## config.mk

```make
export PLATFORM = asap7
export DESIGN_NAME = div_unit
export DESIGN_NICKNAME = d
export VERILOG_FILES = /design/src/rtl/mul_div_pkg.sv /design/src/rtl/div_step.sv /design/src/rtl/div_unit.sv
export SDC_FILE = /design/constraint.sdc
export NUM_CORES = 1
export LEC_CHECK = 0
export BUFFER_PORTS_ARGS = -buffer_cell BUFx2_ASAP7_75t_R
export CAP_MARGIN = 20
export CORE_ASPECT_RATIO = 0.7
export CORE_MARGIN = 1.2
export CORE_UTILIZATION = 40
export CORNER = TC
export DETAILED_ROUTE_END_ITERATION = 16
export SLEW_MARGIN = 20
export SYNTH_ARGS = -nofsm -noshare
export SYNTH_HDL_FRONTEND = slang
export SYNTH_SLANG_ARGS = --single-unit
```

## constraint.sdc

```tcl
# times in ps, capacitances in fF
create_clock -name clk -period 2160 [get_ports clk]
set_clock_uncertainty 5 [all_clocks]
set_input_delay 432 -clock clk [delete_from_list [all_inputs] [get_ports clk]]
set_output_delay 432 -clock clk [all_outputs]
set_load 2 [all_outputs]
```

## src/rtl/mul_div_pkg.sv

```systemverilog
// rtl/mul_div_pkg.sv - shared op encoding, divider state enum and op decode helpers
package mul_div_pkg;

    localparam logic [1:0] OP_DIV  = 2'b00;
    localparam logic [1:0] OP_DIVU = 2'b01;
    localparam logic [1:0] OP_REM  = 2'b10;
    localparam logic [1:0] OP_REMU = 2'b11;

    typedef enum logic [1:0] {
        ST_IDLE,
        ST_CALC,
        ST_FIX,
        ST_DONE
    } div_state_e;

    function automatic logic is_signed(input logic [1:0] op);
        return (op == OP_DIV) || (op == OP_REM);
    endfunction

    function automatic logic is_rem(input logic [1:0] op);
        return (op == OP_REM) || (op == OP_REMU);
    endfunction

endpackage

```

## src/rtl/div_step.sv

```systemverilog
// rtl/div_step.sv - one combinational radix-2 non-restoring division iteration
module div_step #(
    parameter int XLEN = 32
) (
    input  logic [XLEN:0]   rem_in,
    input  logic            dividend_bit,
    input  logic [XLEN-1:0] divisor,
    output logic            q_bit,
    output logic [XLEN:0]   rem_out
);

    logic [XLEN:0] shifted;
    logic [XLEN:0] divisor_ext;

    // The shift may wrap in XLEN+1 bits; the add/sub brings it back into range.
    always_comb begin
        shifted     = {rem_in[XLEN-1:0], dividend_bit};
        divisor_ext = {1'b0, divisor};
        if (rem_in[XLEN]) begin
            rem_out = shifted + divisor_ext;
        end else begin
            rem_out = shifted - divisor_ext;
        end
        q_bit = ~rem_out[XLEN];
    end

endmodule

```

## src/rtl/div_unit.sv

```systemverilog
// rtl/div_unit.sv - multi-cycle RV32M/RV64M divider; DIV_REM_FUSE_EN enables DIV/REM result reuse
import mul_div_pkg::*;

module div_unit #(
    parameter int XLEN = 32
) (
    input  logic            clk,
    input  logic            rst,
    input  logic            flush,
    input  logic            in_valid,
    output logic            in_ready,
    input  logic [1:0]      in_op,
    input  logic [XLEN-1:0] in_a,
    input  logic [XLEN-1:0] in_b,
    output logic            out_valid,
    input  logic            out_ready,
    output logic [XLEN-1:0] out_result,
    output logic            busy
);

    localparam int CW = $clog2(XLEN);
    localparam logic [CW-1:0]   CNT_LAST = CW'(XLEN - 1);
    localparam logic [XLEN-1:0] MIN_NEG  = {1'b1, {(XLEN-1){1'b0}}};

    div_state_e      state_q, state_d;
    logic [CW-1:0]   cnt_q, cnt_d;
    logic            signed_q, signed_d;
    logic            rem_op_q, rem_op_d;
    logic            sign_a_q, sign_a_d;
    logic            sign_b_q, sign_b_d;
    logic [XLEN-1:0] abs_b_q, abs_b_d;
    logic [XLEN:0]   prem_q, prem_d;
    logic [XLEN-1:0] quo_q, quo_d;
    logic [XLEN-1:0] res_q, res_d;

    logic            in_signed, in_rem, a_neg, b_neg, div_zero, overflow, fuse_hit;
    logic [XLEN-1:0] abs_a, abs_b;
    logic            step_q_bit;
    logic [XLEN:0]   step_rem, rem_fixed;
    logic [XLEN-1:0] quo_final, rem_final;

`ifdef DIV_REM_FUSE_EN
    logic            fz_valid_q, fz_valid_d;
    logic [XLEN-1:0] fz_a_q, fz_a_d, fz_b_q, fz_b_d;
    logic            fz_signed_q, fz_signed_d;
    logic            fz_rem_op_q, fz_rem_op_d;
    logic [XLEN-1:0] fz_quo_q, fz_quo_d, fz_rem_q, fz_rem_d;
`endif

    // Quotient bits shift in from the bottom of quo_q as dividend bits leave the top.
    div_step #(.XLEN(XLEN)) u_step (
        .rem_in       (prem_q),
        .dividend_bit (quo_q[XLEN-1]),
        .divisor      (abs_b_q),
        .q_bit        (step_q_bit),
        .rem_out      (step_rem)
    );

    always_comb begin
        in_signed = is_signed(in_op);
        in_rem    = is_rem(in_op);
        a_neg     = in_signed & in_a[XLEN-1];
        b_neg     = in_signed & in_b[XLEN-1];
        abs_a     = a_neg ? -in_a : in_a;
        abs_b     = b_neg ? -in_b : in_b;
        div_zero  = (in_b == '0);
        overflow  = in_signed && (in_a == MIN_NEG) && (in_b == '1);
`ifdef DIV_REM_FUSE_EN
        fuse_hit  = fz_valid_q && (in_a == fz_a_q) && (in_b == fz_b_q) &&
                    (in_signed == fz_signed_q) && (in_rem != fz_rem_op_q);
`else
        fuse_hit  = 1'b0;
`endif
        rem_fixed = prem_q[XLEN] ? (prem_q + {1'b0, abs_b_q}) : prem_q;
        quo_final = (signed_q && (sign_a_q ^ sign_b_q)) ? -quo_q : quo_q;
        rem_final = (signed_q && sign_a_q) ? -rem_fixed[XLEN-1:0] : rem_fixed[XLEN-1:0];
    end

    always_comb begin
        state_d  = state_q;
        cnt_d    = cnt_q;
        signed_d = signed_q;
        rem_op_d = rem_op_q;
        sign_a_d = sign_a_q;
        sign_b_d = sign_b_q;
        abs_b_d  = abs_b_q;
        prem_d   = prem_q;
        quo_d    = quo_q;
        res_d    = res_q;
`ifdef DIV_REM_FUSE_EN
        fz_valid_d  = fz_valid_q;
        fz_a_d      = fz_a_q;
        fz_b_d      = fz_b_q;
        fz_signed_d = fz_signed_q;
        fz_rem_op_d = fz_rem_op_q;
        fz_quo_d    = fz_quo_q;
        fz_rem_d    = fz_rem_q;
`endif
        unique case (state_q)
            ST_IDLE: begin
                if (in_valid) begin
                    signed_d = in_signed;
                    rem_op_d = in_rem;
                    sign_a_d = a_neg;
                    sign_b_d = b_neg;
                    abs_b_d  = abs_b;
                    quo_d    = abs_a;
                    prem_d   = '0;
                    cnt_d    = '0;
                    if (div_zero || overflow) begin
                        if (div_zero) begin
                            res_d = in_rem ? in_a : '1;
                        end else begin
                            res_d = in_rem ? '0 : in_a;
                        end
                        state_d = ST_DONE;
`ifdef DIV_REM_FUSE_EN
                        fz_valid_d = 1'b0;
`endif
                    end else if (fuse_hit) begin
`ifdef DIV_REM_FUSE_EN
                        res_d = in_rem ? fz_rem_q : fz_quo_q;
`endif
                        state_d = ST_DONE;
                    end else begin
                        state_d = ST_CALC;
`ifdef DIV_REM_FUSE_EN
                        fz_valid_d  = 1'b0;
                        fz_a_d      = in_a;
                        fz_b_d      = in_b;
                        fz_signed_d = in_signed;
                        fz_rem_op_d = in_rem;
`endif
                    end
                end
            end
            ST_CALC: begin
                prem_d = step_rem;
                quo_d  = {quo_q[XLEN-2:0], step_q_bit};
                cnt_d  = cnt_q + CW'(1);
                if (cnt_q == CNT_LAST) begin
                    state_d = ST_FIX;
                end
            end
            ST_FIX: begin
                res_d   = rem_op_q ? rem_final : quo_final;
                state_d = ST_DONE;
`ifdef DIV_REM_FUSE_EN
                fz_valid_d = 1'b1;
                fz_quo_d   = quo_final;
                fz_rem_d   = rem_final;
`endif
            end
            ST_DONE: begin
                if (out_ready) begin
                    state_d = ST_IDLE;
                end
            end
            default: state_d = ST_IDLE;
        endcase
        // Flush aborts like reset but keeps the last result visible.
        if (flush) begin
            state_d = ST_IDLE;
`ifdef DIV_REM_FUSE_EN
            fz_valid_d = 1'b0;
`endif
        end
    end

    always_ff @(posedge clk) begin
        if (rst) begin
            state_q  <= ST_IDLE;
            cnt_q    <= '0;
            signed_q <= 1'b0;
            rem_op_q <= 1'b0;
            sign_a_q <= 1'b0;
            sign_b_q <= 1'b0;
            abs_b_q  <= '0;
            prem_q   <= '0;
            quo_q    <= '0;
            res_q    <= '0;
        end else begin
            state_q  <= state_d;
            cnt_q    <= cnt_d;
            signed_q <= signed_d;
            rem_op_q <= rem_op_d;
            sign_a_q <= sign_a_d;
            sign_b_q <= sign_b_d;
            abs_b_q  <= abs_b_d;
            prem_q   <= prem_d;
            quo_q    <= quo_d;
            res_q    <= res_d;
        end
    end

`ifdef DIV_REM_FUSE_EN
    always_ff @(posedge clk) begin
        if (rst) begin
            fz_valid_q  <= 1'b0;
            fz_a_q      <= '0;
            fz_b_q      <= '0;
            fz_signed_q <= 1'b0;
            fz_rem_op_q <= 1'b0;
            fz_quo_q    <= '0;
            fz_rem_q    <= '0;
        end else begin
            fz_valid_q  <= fz_valid_d;
            fz_a_q      <= fz_a_d;
            fz_b_q      <= fz_b_d;
            fz_signed_q <= fz_signed_d;
            fz_rem_op_q <= fz_rem_op_d;
            fz_quo_q    <= fz_quo_d;
            fz_rem_q    <= fz_rem_d;
        end
    end
`endif

    assign in_ready   = (state_q == ST_IDLE);
    assign busy       = (state_q != ST_IDLE);
    assign out_valid  = (state_q == ST_DONE);
    assign out_result = res_q;

endmodule

```

# Word level (Yosys, flattened, before mapping)
# Index checks and enable logic that the tools add are counted.
[classes]
add_sub_neg = 8
n_mul = 0
div_mod_pow = 0
n_lt_le_gt_ge = 0
n_eq_ne = 12
shift = 0
n_mux = 24
bitwise = 4
n_reduce_logical = 18
[ops]
columns = ["cell", "count"]
rows = [
  ["$mux W32", 12],
  ["$neg A32 Y32", 4],
  ["$pmux W32 S2", 2],
  ["$mux W33", 2],
  ["$pmux W33 S2", 1],
  ["$eq A32 B32 Y1 const B", 2],
  ["$add A33 B32 Y33", 1],
  ["$sub A33 B32 Y33", 1],
  ["$add A32 B32 Y32", 1],
  ["$logic_not A32 Y1", 1],
  ["$pmux W5 S2", 1],
  ["$eq A2 B2 Y1 const B", 4],
  ["$mux W2", 4],
  ["$pmux W2 S4", 1],
  ["$reduce_and A3 Y1", 2],
  ["$reduce_bool A2 Y1", 3],
  ["$add A5 B1 Y5 const B", 1],
  ["$eq A5 B5 Y1 const B", 1],
  ["$mux W5", 1],
  ["$logic_and A1 B1 Y1", 4],
  ["$logic_not A2 Y1", 2],
  ["$ne A2 B1 Y1 const B", 2],
  ["$ne A2 B2 Y1 const B", 2],
  ["$reduce_and A2 Y1", 2],
  ["6 further kinds", 9],
]
[word_totals]
regBits = 140
latch_bits = 0
ramBits = 0
romBits = 0
in_bits = 71
word_cells = 76
mem_count = 0

# Logic depth before layout (Yosys ltp)
# Gate-level depths: netlist of the first run.
[depth]
ltp_word = 8
mapped_depth = 18
ltp_nobuf = 17

# Hierarchy
# From an unflattened synthesis of the first run, not the netlist that was laid out.
[unflattened]
cells_unflattened = 2223
area_unflattened_um2 = 265.035
[modules_own_cells]
columns = ["module", "instances", "cells_per_inst", "area_each_um2"]
rows = [
  ["div_unit", 1, 1836, 219.823],
  ["div_step", 1, 387, 45.213],
]

# Worst setup path after synthesis of the first run
# Ideal clock, no wire load.
[synth_path]
path_type = "input to register"
from = "in in_a[0]"
to = "reg res_q[28], in the netlist out_result[28]"
setup_ps = 20.3
arrival_time_ps = 989.7
required_time_ps = 2134.7
path_slack_ps = 1145.0
stages = 16
path_buffers = 2
path_cell_list = "BUFx3 > OR5x1 > OR5x1 > OR3x1 > OR4x1 > OR4x1 > OR3x1 > OR3x1 > OR3x1 > OR3x1 > NAND3x2 > AND3x4 > BUFx3 > OAI21x1 > OAI21x1 > AND3x1"
[synth_via]
elab_chain_cells = 6
[synth_lines]
columns = ["element", "line", "text"]
rows = [
  ["start: declaration", "div_unit.sv:13", "input logic [XLEN-1:0] in_a,"],
  ["$eq A32 B32 Y1", "div_unit.sv:67", "overflow = in_signed && (in_a == MIN_NEG) && (in_b == '1);"],
  ["$logic_and A1 B1 Y1 (2 in series)", "div_unit.sv:67", ""],
  ["$logic_or A1 B1 Y1", "div_unit.sv:110", "if (div_zero || overflow) begin"],
  ["$ne A2 B1 Y1 (no line)", "--", ""],
  ["$reduce_and A3 Y1 (no line)", "--", ""],
  ["end signal: assignment", "div_unit.sv:192", "res_q <= res_d;"],
  ["end: declaration", "div_unit.sv:34", "logic [XLEN-1:0] res_q, res_d;"],
]
# Every way passes these cells.
# A chain may end at the register's enable or synchronous reset.

# Worst setup path in the final report of the first run
[layout_path]
from = "in in_b[3]"
to = "reg res_q[16], in the netlist out_result[16]"
[layout_via]
elab_chain_cells = 5
[layout_lines]
columns = ["element", "line", "text"]
rows = [
  ["start: declaration", "div_unit.sv:14", "input logic [XLEN-1:0] in_b,"],
  ["$logic_not A32 Y1 / $eq A32 B32 Y1 (equally long branches)", "div_unit.sv:66, div_unit.sv:67", ""],
  ["$mux W32 / $logic_and A1 B1 Y1 (equally long branches)", "div_unit.sv:111, div_unit.sv:67", ""],
  ["$mux W32 / $logic_or A1 B1 Y1 (equally long branches)", "div_unit.sv:110", ""],
  ["$mux W32 / $ne A2 B1 Y1 (equally long branches)", "--", ""],
  ["$pmux W32 S2 / $reduce_and A3 Y1 (equally long branches)", "--", ""],
]
# Several ways; a longest one is shown, not always the timed one. The select of a mux whose other input is x is not followed.

==> metrics.txt, run 1 <==
status complete, no violations; final worst setup slack 1124 ps; Design Power 0.348 mW; Pint 0.229 mW; H-tree Lvls 4; Worst Hold Endpoint out_result[8]$_SDFFE_PP0P_; hold path cells 1; GP Congestion 0.601; clk buf depth 2; syn nets 2115; DP Area 246 µm²; Worst R2R Setup Slack 1386 ps; fmax 965 MHz; Switching Power 0.119 mW; die extent in x 31.9 µm; Final Hold Viols 0; crit path DAT 1100 ps; Critical Path Fanout Max 36; pwr/cell area 1370 mW/mm²; Routed WL per cell 2.96 µm; area added between synthesis and finish 4.20%; DP Wirelength 4980 µm; R2R cell count 16; Starting Density 0.408; clock power share 0.308; vias in the first global route 16700; P_leak 233 nW; DRT Pass-1 Iters 4; Final Cycle Share 0.480; Sw Ratio 0.341; Hold Path Class reg2reg; cells along the critical path BUFx2, OR5x1, OR4x1, OR4x1, OR3x1, OR5x1, OR4x1, OR3x1, OR3x1, OR2x2, NAND3x2, NAND3x2, AO21x1, AO21x1, OA211x2; Yosys reg bits 140; Setup crit end kind flop; cell total after placement 2183; Worst Tran Pin Value 242 ps; Clock Root Buffer BUFx8; die height 23.0 µm; area of the core 596 µm²; relative slew slack 0.245; slowest CP cell OR5x1; DRT Wirelength 6570 µm; clock-pin slew on the worst setup and hold paths 13 ps; distinct cell type count after synthesis 39; Warnings, synthesis 1; combinational power share 0.410; worst hold start out_result[8]$_SDFFE_PP0P_; clock sink count 140; Final Max Slew Viols 0; Num CTS Buffers 17; Post-Layout Cell Count 2217; Post-Layout Inst Area 254 µm²; Finished Core Util 0.426; minimum clock period 1036 ps; DR vias 19700; postcts setup bufs 0; GRT overflow 0; sequential share of power 0.281; post-CTS sizing 0; proportion of layout cells with a drive suffix above 1 0.448; pin count of the biggest net entering global routing 61; setup TNS 0 ps; Max Cap Viol 0; row count 75; syn_area_per_cell 0.119 µm²; DRC 0; Worst VDD drop 0.000823 V; # diodes 0; global-route wire length before repair 9620 µm; mapped cell area 243 µm²; Syn Inst Count 2042; All-Layer GR Usage 0.105; Die Area 735 µm²; fin nets 2091; crit-path max cell delay 70 ps; WP data required 2224 ps; worst r2r src prem_q[1]$_SDFFE_PP0P_; worst skew pair latency 83 ps; end of the worst register-to-register path out_result[31]$_SDFFE_PP0P_; pre-CTS WS 1058 ps; Fin Hold WS 55.7 ps; drt initial violations 465; # hold bufs at CTS 0; worst path buffer plus inverter count 1; Crit Path Class in2reg; number of nets with antenna violations after routing 0; top-level I/O count 106; crit start category input port; CP delay by family, top simple AND/OR/NAND/NOR gates; Final setup viols 0; CTS tree built; Port-buffer cells 105; RSZ-0062 raised after global routing false; sequential-to-total area share from yosys stat 0.168; vias per cell 8.91
-- worst max path at each step --
stage          startpoint                     endpoint  slack, ps  depth (start not counted)
3_5_place_dp      in_b[3]  out_result[17]$_SDFFE_PP0P_       1058                         15
2_1_floorplan     in_a[0]  out_result[28]$_SDFFE_PP0P_       1145                         16
5_1_grt           in_b[3]  out_result[16]$_SDFFE_PP0P_       1118                         15
4_1_cts           in_b[3]  out_result[16]$_SDFFE_PP0P_       1142                         15
3_3_place_gp      in_b[3]  out_result[27]$_SDFFE_PP0P_       1066                         15
6_report          in_b[3]  out_result[16]$_SDFFE_PP0P_       1124                         15
-- metal layers --
layer	vias to the layer above	routed length [µm]	GRT usage
M2	11100	2910	0.279
M5	2	106	0.0155
M6	0	0	0
M7	-	0	0
M3	1253	2840	0.183
M1	7275	-	-
M4	125	709	0.0338
-- cell usage in the layout, fill, tap and decap left out, drive strengths merged, types with 47 or more instances in the layout --
master    n
AND3     87
NAND2   122
AND2    134
INV     117
OR2      47
DFFHQN  140
BUF     151
AO21    171
XNOR2   169
OAI21    55
OA211    90
MAJ      73
XOR2     88
OR3      82
OA21     94
NOR2     97
-- state kept, by name, summed over array words and instances (netlist names) --
name,count
abs_b_q,32
cnt_q,5
out_result,32
prem_q,33
quo_q,32
rem_op_q,1
sign_a_q,1
sign_b_q,1
signed_q,1
state_q,2
-- cells by family (layout without fill, tap and decap cells) --
group                      count (synthesis)  count (layout)  share of synthesized area
AOI/OAI and AO/OA                        590             590                      0.284
buffers and inverters                    281             268                     0.0707
DFF                                      140             140                      0.168
and+or+nand+nor                          699             699                      0.267
xor gates and xnor gates                 257             257                      0.169
adders and majority gates                 75              75                     0.0410
-- synth_stat cells (all sizes together) --
cell,count,area (µm²)
AOI21,26,3.03
XOR2,88,14.1
AO211,6,1.40
AND4,42,4.29
OA222,31,5.42
BUF,166,12.2
NOR3,7,1.12
AO22,2,0.262
DFFHQN,140,40.8
XNOR2,169,27.1
OA211,90,10.5
NOR2,97,8.49
NAND2,122,10.7
AO221,23,3.35
OR3,82,7.17
AOI22,11,1.60
OAI21,55,6.42
AND3,87,7.73
NAND3,11,2.03
AO32,29,3.38
FA,2,0.408
AOI221,6,1.22
OAI22,14,2.04
INV,115,5.03
OA22,7,1.02
MAJ,73,9.58
AO21,171,15.0
OR2,47,4.11
AOI211,14,2.45
AND5,25,2.92
OA21,94,9.59
AO31,9,2.10
AND2,134,11.7
OR4,34,3.47
OR5,11,1.28
OA31,2,0.437
-- power by group through the flow --
stage          clock network, mW  registers, mW  logic, mW
6_report                   0.107         0.0980      0.143
3_3_place_gp                   0         0.0997      0.141
2_1_floorplan                  0         0.0909      0.134
4_1_cts                    0.108         0.0978      0.142
5_1_grt                    0.111         0.0986      0.148
3_5_place_dp                   0         0.0999      0.142
-- layout make-up --
| cell class | instances | area [µm²] |
|---|---|---|
| clock inverter | 2 | 0.146 |
| clock buffer | 28 | 7.26 |
| tap | 188 | 5.48 |
| multi-input combinational | 1621 | 185 |
| fill | 2992 | 342 |
| sequential | 140 | 40.8 |
| timing repair buffer | 123 | 9.46 |
| inverter | 115 | 5.07 |
-- worst register-to-register path, stage delays in order, from the launching register on --
cell,delay [ps]
DFFHQNx1,98
INVx1,45
FAx1,62
MAJx2,42
OAI21x1,27
OA211x2,51
OR4x1,43
OR5x1,55
AOI221x1,37
AND4x1,51
AND4x1,50
AND4x1,53
AND5x1,47
AO21x1,22
XNOR2x2,26
AO21x1,22
AND3x1,25
(Power assumes the default switching activity.)
==> run 2: changes to the inputs <==
clock period = 908 ps   (was 2160 ps; I/O delays follow)
==> run 2 against run 1 <==
Combinational power is 140% higher. Flip-flop and latch count unchanged. Total power grew 140%. Final area is 0.41% higher.
==> metrics.txt, run 2 (same netlist as run 1, synthesis figures left out) <==
status complete, no violations (unchanged); M3 wire length 2820 µm (was 2840 µm); postcts setup bufs 0 (unchanged); DP Area 246 µm² (about the same); Worst VDD drop 0.00186 V (was 0.000823 V); top-level I/O count 106 (unchanged); slowest CP cell DFFHQNx1 (was OR5x1); area added between synthesis and finish 4.63% (was 4.20%); WP data required 972 ps (was 2224 ps); global-route wire length before repair 9660 µm (was 9620 µm); clk buf depth 2 (unchanged); Switching Power 0.292 mW (was 0.119 mW); RSZ-0062 raised after global routing false (unchanged); post-CTS sizing 0 (unchanged); Final Cycle Share 0.848; M4 GRT Util 0.0360 (was 0.0338); P_leak 236 nW (was 233 nW); Post-Layout Inst Area 255 µm² (was 254 µm²); worst path buffer plus inverter count 1 (unchanged); minimum clock period 770 ps; DP Wirelength 4930 µm (was 4980 µm); most common cell after layout, fill and taps aside AO21x1 (unchanged); end of the worst register-to-register path out_result[31]$_SDFFE_PP0P_ (unchanged); Clock Root Buffer BUFx8 (unchanged); GP Congestion 0.605 (was 0.601); hold path cells 1 (unchanged); clock power share 0.315 (was 0.308); drt initial violations 517 (was 465); Final setup viols 0 (unchanged); row count 75 (unchanged); area of the core 596 µm² (unchanged); Biggest register prem_q (unchanged); crit start category flop (was input port); max reg flops 33 (unchanged); Worst Tran Pin Value 237 ps (was 242 ps); Starting Density 0.408 (unchanged); Final Max Slew Viols 0 (unchanged); Sw Ratio 0.350 (was 0.341); global routing usage on M3 0.183 (about the same); clock sink count 140 (unchanged); fmax 1300 MHz; H-tree Lvls 4 (unchanged); DR WL M4 742 µm (was 709 µm); GRT overflow 0 (unchanged); proportion of layout cells with a drive suffix above 1 0.450 (was 0.448); Finished Core Util 0.427 (was 0.426); setup TNS 0 ps (unchanged); clock-pin slew on the worst setup and hold paths 14 ps (was 13 ps); Post-Layout Cell Count 2224 (was 2217); Crit Path Class reg2reg (was in2reg); DRT Wirelength 6540 µm (was 6570 µm); cell total after placement 2185 (was 2183); worst r2r src prem_q[1]$_SDFFE_PP0P_ (unchanged); All-Layer GR Usage 0.105 (about the same); relative slew slack 0.260 (was 0.245); vias in the first global route 16900 (was 16700); number of nets with antenna violations after routing 0 (unchanged); worst skew pair latency 94 ps (was 83 ps); CP most frequent cell AND4x1; wire length on M2 2840 µm (was 2910 µm); # diodes 0 (unchanged); fin nets 2096 (was 2091); DR vias 19800 (was 19700); Worst R2R Setup Slack 138 ps (was 1386 ps); die height 23.0 µm (unchanged); DRC 0 (unchanged); Num CTS Buffers 17 (unchanged); Critical Path Fanout Max 12 (was 36); Port-buffer cells 105 (unchanged); crit path DAT 834 ps (was 1100 ps); CTS tree built (unchanged); DRT Pass-1 Iters 4 (unchanged); Setup crit end kind flop (unchanged); # hold bufs at CTS 0 (unchanged); vias per cell 8.90 (was 8.91); Hold Path Class reg2reg (unchanged); CP delay by family, top simple AND/OR/NAND/NOR gates (unchanged); pre-CTS WS 70.0 ps (was 1058 ps); die extent in x 31.9 µm (unchanged); Final Hold Viols 0 (unchanged); Worst Hold Endpoint out_result[22]$_SDFFE_PP0P_ (was out_result[8]$_SDFFE_PP0P_); crit-path max cell delay 97 ps (was 70 ps); pin count of the biggest net entering global routing 93 (was 61); Routed WL per cell 2.94 µm (was 2.96 µm); pwr/cell area 3280 mW/mm² (was 1370 mW/mm²); Pint 0.543 mW (was 0.229 mW); commonest non-fill, non-tap cells in the layout AO21x1 (171), XNOR2x2 (169), DFFHQNx1 (139) (unchanged); origin of the worst setup path prem_q[1]$_SDFFE_PP0P_ (was in_b[3]); GR Util M2 0.275 (was 0.279); R2R cell count 16 (unchanged); grt peak-use layer M2 (unchanged); final worst setup slack 138 ps (was 1124 ps); Max Cap Viol 0 (unchanged); cells along the critical path INVx1, FAx1, MAJx2, OAI21x1, OA211x2, OR4x1, OR5x1, AOI221x1, AND4x1, AND4x1, AND4x1, AND5x1, AO21x1, XNOR2x2, AO21x1, AND3x1 (was BUFx2, OR5x1, OR4x1, OR4x1, OR3x1, OR5x1, OR4x1, OR3x1, OR3x1, OR2x2, NAND3x2, NAND3x2, AO21x1, AO21x1, OA211x2); worst hold start out_result[22]$_SDFFE_PP0P_ (was out_result[8]$_SDFFE_PP0P_); sequential share of power 0.279 (was 0.281); Die Area 735 µm² (unchanged); combinational power share 0.406 (was 0.410)
==> run 2: changes by cell type in the layout (fill, tap and decap cells not counted) <==
cell,before,now
BUFx10,5,2
BUFx2,107,105
BUFx24,1,2
BUFx3,14,13
BUFx4f,3,2
BUFx6f,4,10
INVx3,3,5
INVx5,0,3
INVx6,0,2
==> run 2: area by class of cell <==
cell class | instances | area, µm²
clock buffers | 23 | 6.82
clock inverters | 9 | 0.831
fillers | 2954 | 341
inverters | 115 | 5.07
multi-input cells | 1621 | 185
flip-flops and latches | 140 | 40.8
well taps | 188 | 5.48
repair buffers | 128 | 10.2
==> run 2: power groups by stage <==
stage	combinational (mW)	sequential [mW]	clock [mW]
6_report	0.339	0.233	0.263
5_1_grt	0.353	0.234	0.272
4_1_cts	0.337	0.233	0.264
3_5_place_dp	0.336	0.238	0
3_3_place_gp	0.334	0.238	0
2_1_floorplan	0.318	0.216	0
==> run 2: worst max-delay path by stage <==
| stage | end | cells past startpoint |
|---|---|---|
| floorplan | out_result[28]$_SDFFE_PP0P_ | 16 |
| global placement | out_result[17]$_SDFFE_PP0P_ | 15 |
| detailed placement | out_result[19]$_SDFFE_PP0P_ | 15 |
| CTS | out_result[31]$_SDFFE_PP0P_ | 16 |
| global route | out_result[31]$_SDFFE_PP0P_ | 16 |
| finish | out_result[31]$_SDFFE_PP0P_ | 16 |
==> run 2: stage by stage <==
step	total power [mW]	hold slack, ps
after floorplan	0.534	51.4
after global placement	0.572	54.1
after detailed placement	0.574	55.0
after CTS	0.834	55.7
after global routing	0.859	58.6
final	0.836	55.5
==> run 2: per-layer routing <==
layer / up-vias / part of all wire
M7: - / 0
M6: 0 / 0.00046
M5: 2 / 0.021
M4: 137 / 0.11
M3: 1318 / 0.43
M2: 11100 / 0.43
M1: 7287 / -
==> run 3: changes to the inputs <==
clock period = 623 ps   (was 908 ps; I/O delays follow)
==> run 3 against run 2 <==
Combinational power rose by 65%. Routed wire length rose by 5.2%. Hold slack got worse by 0.63 ps. Largest power group unchanged. Via count rose by 4.4%. The run now ends with negative setup slack unresolved. Final area rose by 5.7%. Register-to-register slack got worse by 140 ps. First-iteration DRC count fell by 0.97%.
==> metrics.txt, run 3 (same netlist as run 1, synthesis figures left out) <==
Pint 0.824 mW (was 0.543 mW); pwr/cell area 4650 mW/mm² (was 3280 mW/mm²); M3 wire length 2930 µm (was 2820 µm); Critical Path Fanout Max 6 (was 12); clock power share 0.297 (was 0.315); sequential share of power 0.256 (was 0.279); crit start category input port (was flop); Final Max Slew Viols 0 (unchanged); failing checks negative setup slack; Sw Ratio 0.341 (was 0.350); commonest non-fill, non-tap cells in the layout AO21x1 (171), XNOR2x2 (169), BUFx3 (147) (was AO21x1 (171), XNOR2x2 (169), DFFHQNx1 (139)); Starting Density 0.408 (unchanged); cells along the critical path BUFx12f, OR5x1, OR5x1, OR3x1, OR4x1, OR4x2, OR3x1, OR3x1, OR3x1, OR3x1, NAND3x2, NAND3x2, BUFx6f, BUFx6f, AO221x1, OA211x2 (was INVx1, FAx1, MAJx2, OAI21x1, OA211x2, OR4x1, OR5x1, AOI221x1, AND4x1, AND4x1, AND4x1, AND5x1, AO21x1, XNOR2x2, AO21x1, AND3x1); Clock Root Buffer BUFx8 (unchanged); All-Layer GR Usage 0.108 (was 0.105); Fin Hold WS 54.8 ps (was 55.5 ps); drt initial violations 512 (was 517); worst path buffer plus inverter count 3 (was 1); Die Area 735 µm² (unchanged); final worst setup slack -8.12 ps (was 138 ps); combinational power share 0.447 (was 0.406); worst skew pair latency 83 ps (was 94 ps); Hold Path Class reg2reg (unchanged); Setup crit end kind flop (unchanged); vias in the first global route 17500 (was 16900); CTS tree built (unchanged); DRT Wirelength 6880 µm (was 6540 µm); H-tree Lvls 4 (unchanged); area added between synthesis and finish 10.6% (was 4.63%); Worst VDD drop 0.00262 V (was 0.00186 V); Final Hold Viols 0 (unchanged); number of nets with antenna violations after routing 0 (unchanged); DR vias 20700 (was 19800); Biggest register prem_q (unchanged); clock-pin slew on the worst setup and hold paths 13 ps (was 14 ps); proportion of layout cells with a drive suffix above 1 0.492 (was 0.450); vias per cell 8.73 (was 8.90); RSZ-0062 raised after global routing true (was false); status finished, violations left (was complete, no violations); most common cell after layout, fill and taps aside AO21x1 (unchanged); Design Power 1.25 mW (was 0.836 mW); fmax 1580 MHz; slowest CP cell OR4x2 (was DFFHQNx1); max reg flops 33 (unchanged); die height 23.0 µm (unchanged); clk buf depth 2 (unchanged); cell total after placement 2315 (was 2185); Crit Path Class in2reg (was reg2reg); relative slew slack 0.250 (was 0.260); Finished Core Util 0.452 (was 0.427); DP Area 258 µm² (was 246 µm²); GP Congestion 0.592 (was 0.605); area of the core 596 µm² (unchanged); fin nets 2243 (was 2096); WP data required 687 ps (was 972 ps); Final Cycle Share 1.01; GRT overflow 0 (unchanged); DRT Pass-1 Iters 4 (unchanged); P_leak 262 nW (was 236 nW); minimum clock period 631 ps; crit path DAT 695 ps (was 834 ps); CP most frequent cell OR3x1 (was AND4x1); Switching Power 0.427 mW (was 0.292 mW); # hold bufs at CTS 0 (unchanged); Post-Layout Inst Area 269 µm² (was 255 µm²); row count 75 (unchanged); wire length on M2 2920 µm (was 2840 µm); Final setup viols 8 (was 0); Post-Layout Cell Count 2369 (was 2224); clock sink count 140 (unchanged); # diodes 0 (unchanged); pre-CTS WS -82.4 ps (was 70.0 ps); Worst Tran Pin Value 240 ps (was 237 ps); pin count of the biggest net entering global routing 56 (was 93); global-route wire length before repair 10000 µm (was 9660 µm); setup TNS -32.5 ps (was 0 ps); top-level I/O count 106 (unchanged); crit-path max cell delay 59 ps (was 97 ps); Num CTS Buffers 17 (unchanged); DR WL M4 907 µm (was 742 µm); DP Wirelength 5260 µm (was 4930 µm); Port-buffer cells 105 (unchanged); CP delay by family, top simple AND/OR/NAND/NOR gates (unchanged); Max Cap Viol 0 (unchanged); DRC 0 (unchanged); die extent in x 31.9 µm (unchanged); Routed WL per cell 2.91 µm (was 2.94 µm)
==> run 3: cell count changes in the layout (fill, tap and decap cells not counted), moves of 2 or more <==
cell	previous run	this run
AND5x1	25	23
AND5x2	0	2
BUFx10	2	5
BUFx12f	0	2
BUFx3	13	147
BUFx4f	2	4
BUFx6f	10	21
INVx1	113	111
INVx3	5	3
INVx5	3	1
INVx6	2	0
NOR2x1	97	94
NOR2x2	0	3
==> run 3: power by group through the flow <==
stage               clock (mW)  sequential [mW]  combinational [mW]
CTS                      0.371            0.320               0.547
finish                   0.371            0.320               0.560
detailed placement           0            0.327               0.545
global placement             0            0.327               0.541
global route             0.382            0.322               0.580
floorplan                    0            0.315               0.465
==> run 3: path summary, 6_finish.rpt <==
check / from / endpoint / slack, ps / depth (start not counted)
max: in_a[4] / out_result[4]$_SDFFE_PP0P_ / -8 / 16
min: out_result[8]$_SDFFE_PP0P_ / out_result[8]$_SDFFE_PP0P_ / 55 / 1
max reg2reg: abs_b_q[1]$_SDFFE_PP0P_ / out_result[31]$_SDFFE_PP0P_ / -1 / 17
min reg2reg: out_result[8]$_SDFFE_PP0P_ / out_result[8]$_SDFFE_PP0P_ / 55 / 1
==> run 3: repair_timing <==
item                       in CTS  in global routing
hold endpoints to repair        0                  0
setup endpoints to repair       3                 34
cloned                          0                  2
resized for setup               2                 32
pin swaps                       3                 19
setup buffers                   0                 22
==> run 3: worst reg2reg max path: cells and delay by family (launching register included) <==
family / cells / stage delay, ps
xor gates and xnor gates: 1 / 26
adders and majority gates: 2 / 70
and+or+nand+nor: 8 / 321
buffers and inverters: 2 / 39
AOI/OAI and AO/OA: 4 / 84
DFF: 1 / 64
==> run 3: layout make-up <==
type / count / area [µm²]
Tap cell: 188 / 5.48
Multi-Input combinational cell: 1621 / 186
Sequential cell: 140 / 40.8
Inverter: 115 / 5.12
Clock buffer: 28 / 7.17
Timing Repair Buffer: 275 / 24.2
Clock inverter: 2 / 0.175
Fill cell: 3031 / 327
==> run 3: routing by layer <==
metal	up-vias	track usage
M3	1467	0.188
M2	11500	0.292
M6	0	0
M7	-	0
M1	7578	-
M4	138	0.0341
M5	2	0.0164
